[src/rtl/program_loader_if.sv]
// Byte-stream handshake that carries a program image into the loader.
// The master drives bytes; the slave reports whether it can take one this cycle.
interface program_loader_if #(
    parameter int DW = 8
);
    logic          in_valid;
    logic [DW-1:0] in_data;
    logic          in_ready;

    modport master (
        output in_valid,
        output in_data,
        input  in_ready
    );

    modport slave (
        input  in_valid,
        input  in_data,
        output in_ready
    );
endinterface

[src/rtl/program_loader.sv]
// Writable 16x8 instruction store feeding the CPU fetch path; gates cpu_run until a full image is loaded.
// Optional trailing checksum byte verification is enabled with the LOADER_CHECKSUM_EN macro.
module program_loader #(
    parameter int DW = 8,
    parameter int AW = 4
) (
    input  logic              clk,
    input  logic              rst,
    program_loader_if.slave   bus,
    input  logic              load_req,
    input  logic [AW-1:0]     pc,
    output logic [DW-1:0]     instr,
    output logic              cpu_run,
    output logic [AW:0]       load_cnt,
    output logic              err
);
    localparam int DEPTH = 1 << AW;

`ifdef LOADER_CHECKSUM_EN
    typedef enum logic [1:0] {
        ST_LOAD = 2'd0,
        ST_RUN  = 2'd1,
        ST_CHK  = 2'd2,
        ST_FAIL = 2'd3
    } state_t;
`else
    typedef enum logic {
        ST_LOAD = 1'b0,
        ST_RUN  = 1'b1
    } state_t;
`endif

    state_t            state_reg;
    state_t            state_next;
    logic [AW-1:0]     wr_ptr_reg;
    logic [AW:0]       cnt_reg;
    logic              cpu_run_reg;
    logic [DW-1:0]     mem_reg [DEPTH];
    logic              in_ready;
    logic              xfer;
    logic              wr_en;
    logic              last_word;

`ifdef LOADER_CHECKSUM_EN
    logic [DW-1:0]     sum_reg;
    logic              err_reg;
`endif

    assign last_word = (wr_ptr_reg == AW'(DEPTH - 1));

    // State register
    always_ff @(posedge clk) begin
        if (!rst) begin
            state_reg <= ST_LOAD;
        end else begin
            state_reg <= state_next;
        end
    end

    // Next-state logic; a reload request overrides everything else
    always_comb begin
        state_next = state_reg;
        if (load_req) begin
            state_next = ST_LOAD;
        end else begin
            case (state_reg)
                ST_LOAD: begin
                    if (xfer && last_word) begin
`ifdef LOADER_CHECKSUM_EN
                        state_next = ST_CHK;
`else
                        state_next = ST_RUN;
`endif
                    end
                end
`ifdef LOADER_CHECKSUM_EN
                ST_CHK: begin
                    if (xfer) begin
                        state_next = ((sum_reg + bus.in_data) == '0) ? ST_RUN : ST_FAIL;
                    end
                end
`endif
                default: state_next = state_reg;
            endcase
        end
    end

    // Output/handshake decode
    always_comb begin
        in_ready = 1'b0;
        if (!load_req) begin
`ifdef LOADER_CHECKSUM_EN
            in_ready = (state_reg == ST_LOAD) || (state_reg == ST_CHK);
`else
            in_ready = (state_reg == ST_LOAD);
`endif
        end
        xfer  = bus.in_valid && in_ready;
        wr_en = xfer && (state_reg == ST_LOAD);
    end

    assign bus.in_ready = in_ready;

    // Load pointer, byte count and status flags
    always_ff @(posedge clk) begin
        if (!rst) begin
            wr_ptr_reg  <= '0;
            cnt_reg     <= '0;
            cpu_run_reg <= 1'b0;
        end else begin
            cpu_run_reg <= (state_next == ST_RUN);
            if (load_req) begin
                wr_ptr_reg <= '0;
                cnt_reg    <= '0;
            end else if (wr_en) begin
                wr_ptr_reg <= wr_ptr_reg + 1'b1;
                cnt_reg    <= cnt_reg + 1'b1;
            end
        end
    end

`ifdef LOADER_CHECKSUM_EN
    // Running sum covers only program bytes; the check byte is never accumulated
    always_ff @(posedge clk) begin
        if (!rst) begin
            sum_reg <= '0;
            err_reg <= 1'b0;
        end else begin
            err_reg <= (state_next == ST_FAIL);
            if (load_req) begin
                sum_reg <= '0;
            end else if (wr_en) begin
                sum_reg <= sum_reg + bus.in_data;
            end
        end
    end

    assign err = err_reg;
`else
    assign err = 1'b0;
`endif

    // Store words are cleared on reset, so they live in fabric registers
    generate
        for (genvar gi = 0; gi < DEPTH; gi++) begin : g_word
            always_ff @(posedge clk) begin
                if (!rst) begin
                    mem_reg[gi] <= '0;
                end else if (wr_en && (wr_ptr_reg == AW'(gi))) begin
                    mem_reg[gi] <= bus.in_data;
                end
            end
        end
    endgenerate

    assign instr    = mem_reg[pc];
    assign cpu_run  = cpu_run_reg;
    assign load_cnt = cnt_reg;
endmodule
[src/flat_wrapper.sv]
// flat-port wrapper written by rule: the top's interface ports become plain ports
module program_loader_flat 
#(
    parameter int DW = 8,
    parameter int AW = 4
)
  (clk, rst, load_req, pc, instr, cpu_run, load_cnt, err, bus_in_valid, bus_in_data, bus_in_ready);
  program_loader_if #(.DW(DW)) bus_i ();
  input  logic clk;
  input  logic rst;
  input  logic load_req;
  input  logic [AW-1:0] pc;
  output logic [DW-1:0] instr;
  output logic cpu_run;
  output logic [AW:0] load_cnt;
  output logic err;
  input wire logic [$bits(bus_i.in_valid)-1:0] bus_in_valid;
  input wire logic [$bits(bus_i.in_data)-1:0] bus_in_data;
  output wire logic [$bits(bus_i.in_ready)-1:0] bus_in_ready;
  assign bus_i.in_valid = bus_in_valid;
  assign bus_i.in_data = bus_in_data;
  assign bus_in_ready = bus_i.in_ready;
  program_loader #(.DW(DW), .AW(AW)) u_core (.clk(clk), .rst(rst), .bus(bus_i), .load_req(load_req), .pc(pc), .instr(instr), .cpu_run(cpu_run), .load_cnt(load_cnt), .err(err));
endmodule
[config.mk]
export PLATFORM = ihp-sg13g2
export DESIGN_NAME = program_loader_flat
export DESIGN_NICKNAME = d
export VERILOG_FILES = /design/src/rtl/program_loader_if.sv /design/src/rtl/program_loader.sv /design/src/flat_wrapper.sv
export SDC_FILE = /design/constraint.sdc
export NUM_CORES = 1
export LEC_CHECK = 0
export BUFFER_PORTS_ARGS = -buffer_cell sg13g2_buf_1
export CAP_MARGIN = 20
export CORE_ASPECT_RATIO = 0.9
export CORE_MARGIN = 20
export CORE_UTILIZATION = 37
export DETAILED_ROUTE_END_ITERATION = 16
export PLACE_DENSITY_LB_ADDON = 0.2
export SKIP_CTS_REPAIR_TIMING = 1
export SLEW_MARGIN = 20
export SYNTH_ARGS = -nofsm -noshare
export SYNTH_HDL_FRONTEND = slang
export SYNTH_SLANG_ARGS = --single-unit
[constraint.sdc]
create_clock -name clk -period 2.7 [get_ports clk]
set_clock_uncertainty 0.1 [all_clocks]
set_input_delay 0.27 -clock clk [delete_from_list [all_inputs] [get_ports clk]]
set_output_delay 0.27 -clock clk [all_outputs]
set_load 0.02 [all_outputs]
; ---- After elaboration in Yosys (flattened, before gate mapping)
; Memory sizes are Yosys's and may differ from the RTL's.
; Index checks and enable logic that the tools add are counted.
[totals]
ff_bits = 10
latch_bits = 0
ramBits = 128
mem_bits_ro = 0
in_bits = 16
output_inout_bits = 16
elab_cells = 128
memories = 1
[mem_list]
columns = memory, depth, word_bits, rd, rd_ports_with_merged_regs, wr, line
row1 = u_core.mem_reg, 16, 8, 1, 0, 16, program_loader.sv:38  ; logic [DW-1:0] mem_reg [DEPTH];
[op_classes]
add_sub_neg = 2
mul = 0
div_mod_pow = 0
n_lt_le_gt_ge = 0
n_eq_ne = 15
n_shift = 0
n_mux = 68
bitwise_logic = 18
n_reduce_logical = 21
[op_table]
columns = operator, count
row1 = $mux 8, 16
row2 = $mux 1, 52
row3 = $eq 4x4->1 const B, 8
row4 = $logic_and 1x1->1, 19
row5 = $eq 4x3->1 const B, 4
row6 = $or 1x1->1, 16
row7 = $eq 4x2->1 const B, 2
row8 = $add 5x1->5 const B, 1
row9 = $add 4x1->4 const B, 1
row10 = $eq 4x1->1 const B, 1
row11 = $logic_not 4->1, 1
row12 = $not 1->1, 2
row13 = $reduce_or 2->1, 1

; ---- Depth between registers and ports, before layout
; Gate-level depths: netlist (run 1).
[logic_depth]
word_depth = 9
mapped_depth = 7
mapped_depth_nobuf = 4

; ---- Least setup slack after synthesis (run 1)
; No wires, ideal clock.
[synth_timing]
kind = input to output
startpoint = in pc[0]
endpoint = out instr[3]
t_arrival_ns = 1.107
required_time_ns = 2.330
path_slack_ns = 1.223
cell_stages = 5
n_path_buf = 2
path_cell_list = buf_1 > buf_2 > mux4_1 > a22oi_1 > nand2_1
[synth_between]
elab_chain_cells = 1
[synth_lines]
columns = item, line
row1 = start: declaration, flat_wrapper.sv:12  ; input logic [AW-1:0] pc;
row2 = $mem_v2 16x8, --
row3 = end: declaration, flat_wrapper.sv:13  ; output logic [DW-1:0] instr;
; Every way passes these cells.

; ---- Final worst setup path (run 1)
[layout_timing]
startpoint = in pc[0]
endpoint = out instr[6]
; Same word-level chain as after synthesis.

==> impl_metrics.csv, run 1 <==
group,metric,value,unit
outcome,outcome,"finished with violations",
outcome,violations,"max-fanout violations",
cells_and_area,nFillCells,1999,
global_routing,overflow,0,
power_and_ir_drop,powerDensity,351.0,nW/µm²
timing,max_freq,525.7,MHz
placement,dp_slack,779.4,ps
placement,portBuffers,30,
timing,slew_headroom,79.96,%
cells_and_area,num_antenna_cells,0,
floorplan,die_x,238.5,µm
timing,setup_tns,0,ps
global_routing,grt_pass1_vias,5049,
cts,path_clk_slew,20,ps
timing,post-route-min-period,1902,ps
floorplan,std_cell_rows,46,
cts,htreeDepth,5,
cts,tritoncts,"built",
route,wl_metal4,264,µm
cells_and_area,layout.nets,813,
timing,slew_viol_final,0,
global_routing,grt_usage,6.035,%
floorplan,core_area,34470,µm²
synthesis,syn_avg_cell_area,22.43,µm²
timing,rsz0062_at_grt,"no",
cells_and_area,drive_above_1_share,8.323,%
synthesis,yosys_warnings,1,
placement,place_congestion,0.4967,
route,metal3_length,10320,µm
flow_run,maxCapViolCount,0,
worst_setup_path,reg2reg_depth,4,
floorplan,dieArea,52150,µm²
floorplan,start_util,38.07,%
synthesis,syn_area,13120,µm²
cts,cts.sinks,138,
route,drt-total-wl,23110,µm
worst_setup_path,cp_max_fo,8,
floorplan,tap_cells,0,
route,drc,0,
worst_setup_path,crit_required,2330,ps
cells_and_area,mostFrequentLayoutCells,"138 x dfrbpq_1, 138 x tiehi, 132 x and2_1, 120 x mux2_1, 89 x buf_1",
timing,finalHoldViolations,0,
timing,drv_fanout,1,
power_and_ir_drop,p_leak,1.266,µW
synthesis,synth_seq_area_share,51.52,%
power_and_ir_drop,ir_drop,6.015,mV
route,dr.pass1.iters,5,
timing,fin_ws,797.8,ps
cts,clk-insertion-delay-late,360,ps
timing,finalCritPeriodShare,70.45,%
min_path,min_path_type,"in -> reg",
placement,place_hpwl,16890,µm
cells_and_area,area_growth,19.18,%
min_path,hold_depth,2,
synthesis,yosys_register_bits,138,
synthesis,ys_types,27,
worst_setup_path,endpoint_kind,"output pin",
synthesis,netlist_instances,585,
worst_setup_path,start_kind,"input pin",
timing,setup_viol,0,
route,routedWlPerCell,28.71,µm
global_routing,grt_pass1_wl,35780,µm
floorplan,ioPinCount,32,
route,drtIter0Drc,186,
global_routing,grt_max_degree,17,
cts,cts_root_buffer,"buf_8",
route,wl_metal2,12530,µm
cts,cts_buffers,49,
route,vias_per_cell,5.557,
worst_setup_path,crit_arrival,1530,ps
worst_setup_path,path_class,"in -> out",
cells_and_area,largest_reg_flops,128,
route,vias,4473,
cts,clk_path_buf_depth,3,
route,ant_nets,0,
floorplan,die_h,218.7,µm
timing,worst_slew_pin_slew,502.4,ps
global_routing,antenna_found_initial,0,
synthesis,ys.flop_type,"dfrbpq_1",
-- area by class of cell --
type | instances | area [µm²] | area share [%]
multi-input cells | 375 | 5619 | 35.93
tie cells | 139 | 1009 | 6.451
clock inverters | 10 | 54.43 | 0.3481
repair buffers | 92 | 680.4 | 4.351
clock buffers | 49 | 1504 | 9.618
flip-flops and latches | 138 | 6760 | 43.23
inverters | 2 | 10.89 | 0.06961
-- per-layer routing --
| metal | track usage [%] | vias up | part of all wire, % |
|---|---|---|---|
| Metal1 | - | 2451 | - |
| Metal2 | 14.65 | 2001 | 54 |
| Metal3 | 9.980 | 21 | 45 |
| Metal4 | 0 | 0 | 1.1 |
| Metal5 | 0 | - | 0 |
-- kinds of logic after synthesis --
logic type,count (synthesis),synth area share (%)
and+or+nand+nor,188,13.30
xor gates and xnor gates,8,0.8850
muxes,160,27.10
buffers and inverters,70,5.545
other,2,0.1106
AOI/OAI and AO/OA,19,1.530
DFF,138,51.52
-- through the flow --
step	std cells	hold WS [ps]	power (µW)	instance area [µm²]	util (%)
after floorplan	722	256.6	2949	14120	-
after global placement	745	209.3	2985	14060	40.80
after detailed placement	745	230.6	2986	14060	40.80
after CTS	804	-9.260	5508	15620	45.32
after global routing	805	24.55	5634	15640	45.37
final	805	42.49	5489	15640	45.37
-- synth_stat cells, types with 4 or more instances --
cell      instances  area (µm²)
buf_4             8       116.1
buf_8             9       212.3
nor2_1           13       94.35
nand2b_1          4       36.29
mux2_1          120        2177
nand4_1           6       65.32
xor2_1            5       72.58
nor4_2            4       87.09
a22oi_1          16       173.6
dfrbpq_1        138        6760
buf_1            41       297.6
nor2b_1           8       72.58
mux2_2            8       159.7
nand2_1          13       94.35
mux4_1           32        1219
and2_1          132        1198
buf_2            10       90.72
-- final timing paths --
check	from	end	slack (ps)
worst max-delay path	pc[0]	instr[6]	800
worst min-delay path	bus_in_data[5]	u_core.mem_reg[5][5]$_SDFFCE_PN0P_	40
worst max register to register	u_core.state_reg$_SDFF_PP0_	u_core.mem_reg[10][4]$_SDFFCE_PN0P_	960
worst min register to register	u_core.state_reg$_SDFF_PP0_	u_core.state_reg$_SDFF_PP0_	240
-- power breakdown --
part / internal (µW) / switching, µW
registers: 2780 / 4.45
logic: 76.7 / 102
clock network: 1760 / 757
-- worst max-delay path: stages --
cell and delay [ps]:
buf_1 210, buf_1 380, mux4_1 330, a22oi_1 100, nand2_1 100, buf_1 140
No activity file was read; power rests on OpenSTA's default activity.
==> inputs of run 2 (changes only) <==
==> constraint.sdc (replaced) <==
create_clock -name clk -period 1.7 [get_ports clk]
set_clock_uncertainty 0.1 [all_clocks]
set_input_delay 0.17 -clock clk [delete_from_list [all_inputs] [get_ports clk]]
set_output_delay 0.17 -clock clk [all_outputs]
set_load 0.02 [all_outputs]
==> run 2 against run 1 <==
  * The run still ends with max-fanout violations unresolved
  * Cell count is 2.5% higher
  * Routed wire length rose by 3.2%
  * Power increased by 59%
  * Cell area is 2.1% higher
  * Die area unchanged
  * Global-route usage increased by 0.24 points
==> impl_metrics.csv, run 2 (synthesis results as in run 1) <==
group,metric,value,unit
route,drc,0,
cts,htreeDepth,5,
route,vias_per_cell,5.600,
global_routing,overflow,0,
placement,portBuffers,30,
worst_setup_path,path_class,"in -> out",
worst_setup_path,crit_family,"buffers and inverters",
cts,cts_buffers,49,
outcome,violations,"max-fanout violations",
worst_setup_path,slowest_delay,270,ps
route,vias,4620,
placement,place_hpwl,17300,µm
floorplan,ioPinCount,32,
cells_and_area,final_util,46.30,%
worst_setup_path,crit_top_cell,"buf_1",
cts,clk_path_buf_depth,3,
route,routedWlPerCell,28.91,µm
worst_setup_path,critPathBufInv,4,
cells_and_area,drive_above_1_share,11.03,%
worst_setup_path,cp_max_fo,7,
floorplan,dieArea,52150,µm²
route,metal3_length,10940,µm
timing,rsz0062_at_grt,"no",
global_routing,grt-busiest-layer,"Metal2",
timing,fin_ws,177.7,ps
route,drt-total-wl,23850,µm
route,drtIter0Drc,127,
worst_setup_path,slowest_stage,"mux4_1",
global_routing,grtUsagemetal2,15.12,%
worst_setup_path,crit_chain,"buf_1 -> buf_8 -> buf_1 -> mux4_1 -> a22oi_1 -> nand2_1 -> buf_1",
global_routing,grt_usage,6.279,%
worst_setup_path,crit_required,1430,ps
worst_setup_path,ff2ff_setup_slack,230,ps
global_routing,grt_pass1_wl,37090,µm
placement,place_inst,759,
floorplan,die_h,218.7,µm
outcome,outcome,"finished with violations",
route,ant_nets,0,
global_routing,grt_max_degree,17,
route,wl_metal2,12660,µm
worst_setup_path,crit_arrival,1250,ps
global_routing,antenna_found_initial,0,
cells_and_area,fin_cells,825,
cts,cts.sinks,138,
cells_and_area,area_growth,21.63,%
placement,dp_slack,160.0,ps
timing,drv_fanout,1,
route,wl_metal4,243,µm
timing,slew_headroom,86.54,%
cts,clk-insertion-delay-late,370,ps
cts,tritoncts,"built",
floorplan,start_util,38.07,%
timing,setup_tns,0,ps
placement,place_congestion,0.4940,
power_and_ir_drop,total_power,8743,µW
power_and_ir_drop,powerDensity,547.8,nW/µm²
power_and_ir_drop,p_leak,1.262,µW
timing,finalHoldViolations,0,
floorplan,die_x,238.5,µm
timing,worst_slew_pin_slew,337.5,ps
global_routing,grt_pass1_vias,5146,
min_path,min_path_type,"in -> reg",
cts,path_clk_slew,30,ps
power_and_ir_drop,ir_drop,6.337,mV
floorplan,core_area,34470,µm²
cells_and_area,mostFrequentLayoutCells,"138 x dfrbpq_1, 138 x tiehi, 132 x and2_1, 120 x mux2_1, 79 x buf_1",
cells_and_area,layout.nets,833,
global_routing,use_metal4,0,%
worst_setup_path,endpoint_kind,"output pin",
timing,post-route-min-period,1522,ps
cells_and_area,nFillCells,1948,
route,dr.pass1.iters,4,
timing,setup_viol,0,
timing,slew_viol_final,0,
cts,cts_root_buffer,"buf_8",
cells_and_area,num_antenna_cells,0,
timing,max_freq,656.9,MHz
flow_run,maxCapViolCount,0,
floorplan,tap_cells,0,
cells_and_area,largest_reg_flops,128,
floorplan,std_cell_rows,46,
worst_setup_path,start_kind,"input pin",
timing,finalCritPeriodShare,89.55,%
global_routing,grt_use_metal3,10.48,%
==> run 2: per-layer routing <==
layer | up-vias | part of all wire, %
Metal5 | - | 0
Metal3 | 32 | 46
Metal1 | 2501 | -
Metal2 | 2087 | 53
Metal4 | 0 | 1.0
==> run 2: where the power goes <==
group	total (µW)	internal [µW]	switching, µW
logic	307	140	167
clock network	4010	2800	1200
registers	4430	4420	7.46
==> run 2: final timing paths <==
| kind | endpoint | start | cells past startpoint |
|---|---|---|---|
| min reg2reg | u_core.state_reg$_SDFF_PP0_ | u_core.state_reg$_SDFF_PP0_ | 2 |
| max | instr[3] | pc[0] | 7 |
| max reg2reg | u_core.mem_reg[2][5]$_SDFFCE_PN0P_ | u_core.state_reg$_SDFF_PP0_ | 6 |
| min | u_core.state_reg$_SDFF_PP0_ | bus_in_valid | 3 |
==> run 2: area by class of cell <==
| cell class | instances | area, µm² | area share, % |
|---|---|---|---|
| clock buffers | 49 | 1504 | 9.425 |
| tie cells | 139 | 1009 | 6.321 |
| repair buffers | 112 | 1002 | 6.276 |
| multi-input cells | 375 | 5619 | 35.21 |
| inverters | 2 | 10.89 | 0.06821 |
| flip-flops and latches | 138 | 6760 | 42.36 |
| clock inverters | 10 | 54.43 | 0.3411 |
==> run 2: worst register-to-register path, stage by stage, from the launching register on <==
cell and delay, ps:
dfrbpq_1 200, nor2_2 150, nand3_1 110, buf_1 200, nor4_2 150, buf_2 220, mux2_1 210
==> run 2: through the flow <==
stage | hold slack [ps] | instance area (µm²)
floorplan | 256.6 | 14120
finish | 4.017 | 15960
global route | 7.909 | 15960
CTS | -118.5 | 15850
detailed placement | 220.2 | 14290
global placement | 218.9 | 14290
==> inputs of run 3 (changes only) <==
--- a/config.mk
+++ b/config.mk
@@ -12,6 +12,7 @@
 export CORE_UTILIZATION = 37
 export DETAILED_ROUTE_END_ITERATION = 16
 export PLACE_DENSITY_LB_ADDON = 0.2
+export RECOVER_POWER = 25
 export SKIP_CTS_REPAIR_TIMING = 1
 export SLEW_MARGIN = 20
 export SYNTH_ARGS = -nofsm -noshare
==> run 3 against run 2 <==
  * The run still ends with max-fanout violations unresolved
  * Register-to-register slack hardly changed
  * Critical path depth stayed put
  * Worst hold slack worse by 2.2 ps
  * Cell count stayed put
  * Fmax is 0.53% higher
  * Critical path type unchanged
  * Largest cell class unchanged
==> impl_metrics.csv, run 3 (synthesis results as in run 1) <==
group,metric,value,unit
floorplan,ioPinCount,32,
cts,cts.sinks,138,
power_and_ir_drop,ir_drop,6.343,mV
min_path,min_from,"bus_in_valid",
global_routing,grt_pass1_wl,37090,µm
route,drtIter0Drc,120,
cells_and_area,largest_reg_flops,128,
worst_setup_path,reg2reg_to,"u_core.mem_reg[0][3]$_SDFFCE_PN0P_",
power_and_ir_drop,p_leak,1.262,µW
global_routing,antenna_found_initial,0,
cts,clk-insertion-delay-late,370,ps
timing,finalHoldViolations,0,
global_routing,overflow,0,
worst_setup_path,crit_required,1430,ps
timing,fin_ws,185.8,ps
timing,slew_headroom,86.22,%
worst_setup_path,cp_max_fo,7,
timing,slew_viol_final,0,
timing,setup_tns,0,ps
cells_and_area,multi_input_area,5619,µm²
cells_and_area,area_growth,21.58,%
route,routedWlPerCell,28.96,µm
cells_and_area,mostFrequentLayoutCells,"138 x dfrbpq_1, 138 x tiehi, 132 x and2_1, 120 x mux2_1, 82 x buf_1",
cells_and_area,num_antenna_cells,0,
global_routing,grt_pass1_vias,5146,
cells_and_area,fin_area,15950,µm²
worst_setup_path,critPathCapture,"instr[3]",
route,drt-total-wl,23890,µm
floorplan,dieArea,52150,µm²
cells_and_area,drive_above_1_share,10.67,%
route,drc,0,
timing,drv_fanout,1,
worst_setup_path,ff2ff_setup_slack,240,ps
route,dr.pass1.iters,4,
timing,post-route-min-period,1514,ps
power_and_ir_drop,powerDensity,547.7,nW/µm²
cts,cts_buffers,49,
placement,portBuffers,30,
cells_and_area,regArea,6760,µm²
placement,placed_area,14290,µm²
floorplan,std_cell_rows,46,
power_and_ir_drop,total_power,8738,µW
worst_setup_path,crit_top_cell,"buf_1",
min_path,min_path_type,"in -> reg",
global_routing,grt_usage,6.279,%
floorplan,die_x,238.5,µm
global_routing,grt_max_degree,17,
flow_run,maxCapViolCount,0,
worst_setup_path,slowest_stage,"mux4_1",
worst_setup_path,path_class,"in -> out",
floorplan,die_h,218.7,µm
timing,worst_slew_pin_slew,345.5,ps
route,vias_per_cell,5.604,
route,vias,4623,
worst_setup_path,r2r_start,"u_core.state_reg$_SDFF_PP0_",
worst_setup_path,crit_chain,"buf_1 -> buf_8 -> buf_1 -> mux4_1 -> a22oi_1 -> nand2_1 -> buf_1",
route,ant_nets,0,
cts,tritoncts,"built",
route,wl_metal2,12740,µm
worst_setup_path,endpoint_kind,"output pin",
worst_setup_path,crit_arrival,1240,ps
floorplan,tap_cells,0,
timing,max_freq,660.4,MHz
cells_and_area,layout.nets,833,
worst_setup_path,reg2reg_depth,6,
cells_and_area,nFillCells,1949,
placement,place_congestion,0.4940,
floorplan,core_area,34470,µm²
timing,finalCritPeriodShare,89.07,%
worst_setup_path,start_kind,"input pin",
placement,dp_slack,160.0,ps
outcome,violations,"max-fanout violations",
route,wl_metal4,218,µm
worst_setup_path,cp-startpoint,"pc[0]",
cts,clk_path_buf_depth,3,
worst_setup_path,slowest_delay,270,ps
floorplan,start_util,38.07,%
placement,place_hpwl,17300,µm
cts,path_clk_slew,30,ps
cts,htreeDepth,5,
timing,setup_viol,0,
outcome,outcome,"finished with violations",
route,metal3_length,10930,µm
timing,rsz0062_at_grt,"no",
cts,cts_root_buffer,"buf_8",
## run 3: cell types whose count changed in the layout (fill, tap and decap cells not counted)
cell   previous run  this run
buf_1            79        82
buf_2            20        17
## run 3: metal layers
layer	up-vias	part of all wire (%)	GRT usage, %
Metal1	2504	-	-
Metal2	2085	53	15.12
Metal3	34	46	10.48
Metal4	0	0.91	0
Metal5	-	0	0
## run 3: worst min-delay path by stage
stage                                                     end  slack, ps  cells past startpoint
after global routing        u_core.wr_ptr_reg[2]$_SDFFE_PP0P_          8                      3
after detailed placement          u_core.state_reg$_SDFF_PP0_        220                      2
after global placement            u_core.state_reg$_SDFF_PP0_        220                      2
after floorplan                   u_core.state_reg$_SDFF_PP0_        260                      2
after CTS                 u_core.mem_reg[10][1]$_SDFFCE_PN0P_       -120                      2
final                       u_core.wr_ptr_reg[3]$_SDFFE_PP0P_          2                      3
## run 3: area by class of cell
type | count | share of cell area, %
clock buffer | 49 | 9.428
clock inverter | 10 | 0.3412
inverter | 2 | 0.06824
multi-input combinational | 375 | 35.22
sequential | 138 | 42.37
tie | 139 | 6.323
timing repair buffer | 112 | 6.244
## run 3: worst max-delay path: cells and delay by family
kind / cells / cell delay [ps]
mux: 1 / 270
compound gates: 1 / 90
buf+inv: 4 / 620
simple gates: 1 / 80
## run 3: stage by stage
| step | util, % | hold WS [ps] | cells |
|---|---|---|---|
| finish | 46.28 | 1.833 | 825 |
| global route | 46.28 | 7.909 | 825 |
| CTS | 45.97 | -118.5 | 818 |
| detailed placement | 41.45 | 220.2 | 759 |
| global placement | 41.45 | 218.9 | 759 |
| floorplan | - | 256.6 | 722 |
## run 3: power by group
group / internal (µW) / total, µW / switching [µW]
Sequential: 4420 / 4430 / 7.46
Clock: 2800 / 4000 / 1200
Combinational: 140 / 307 / 167
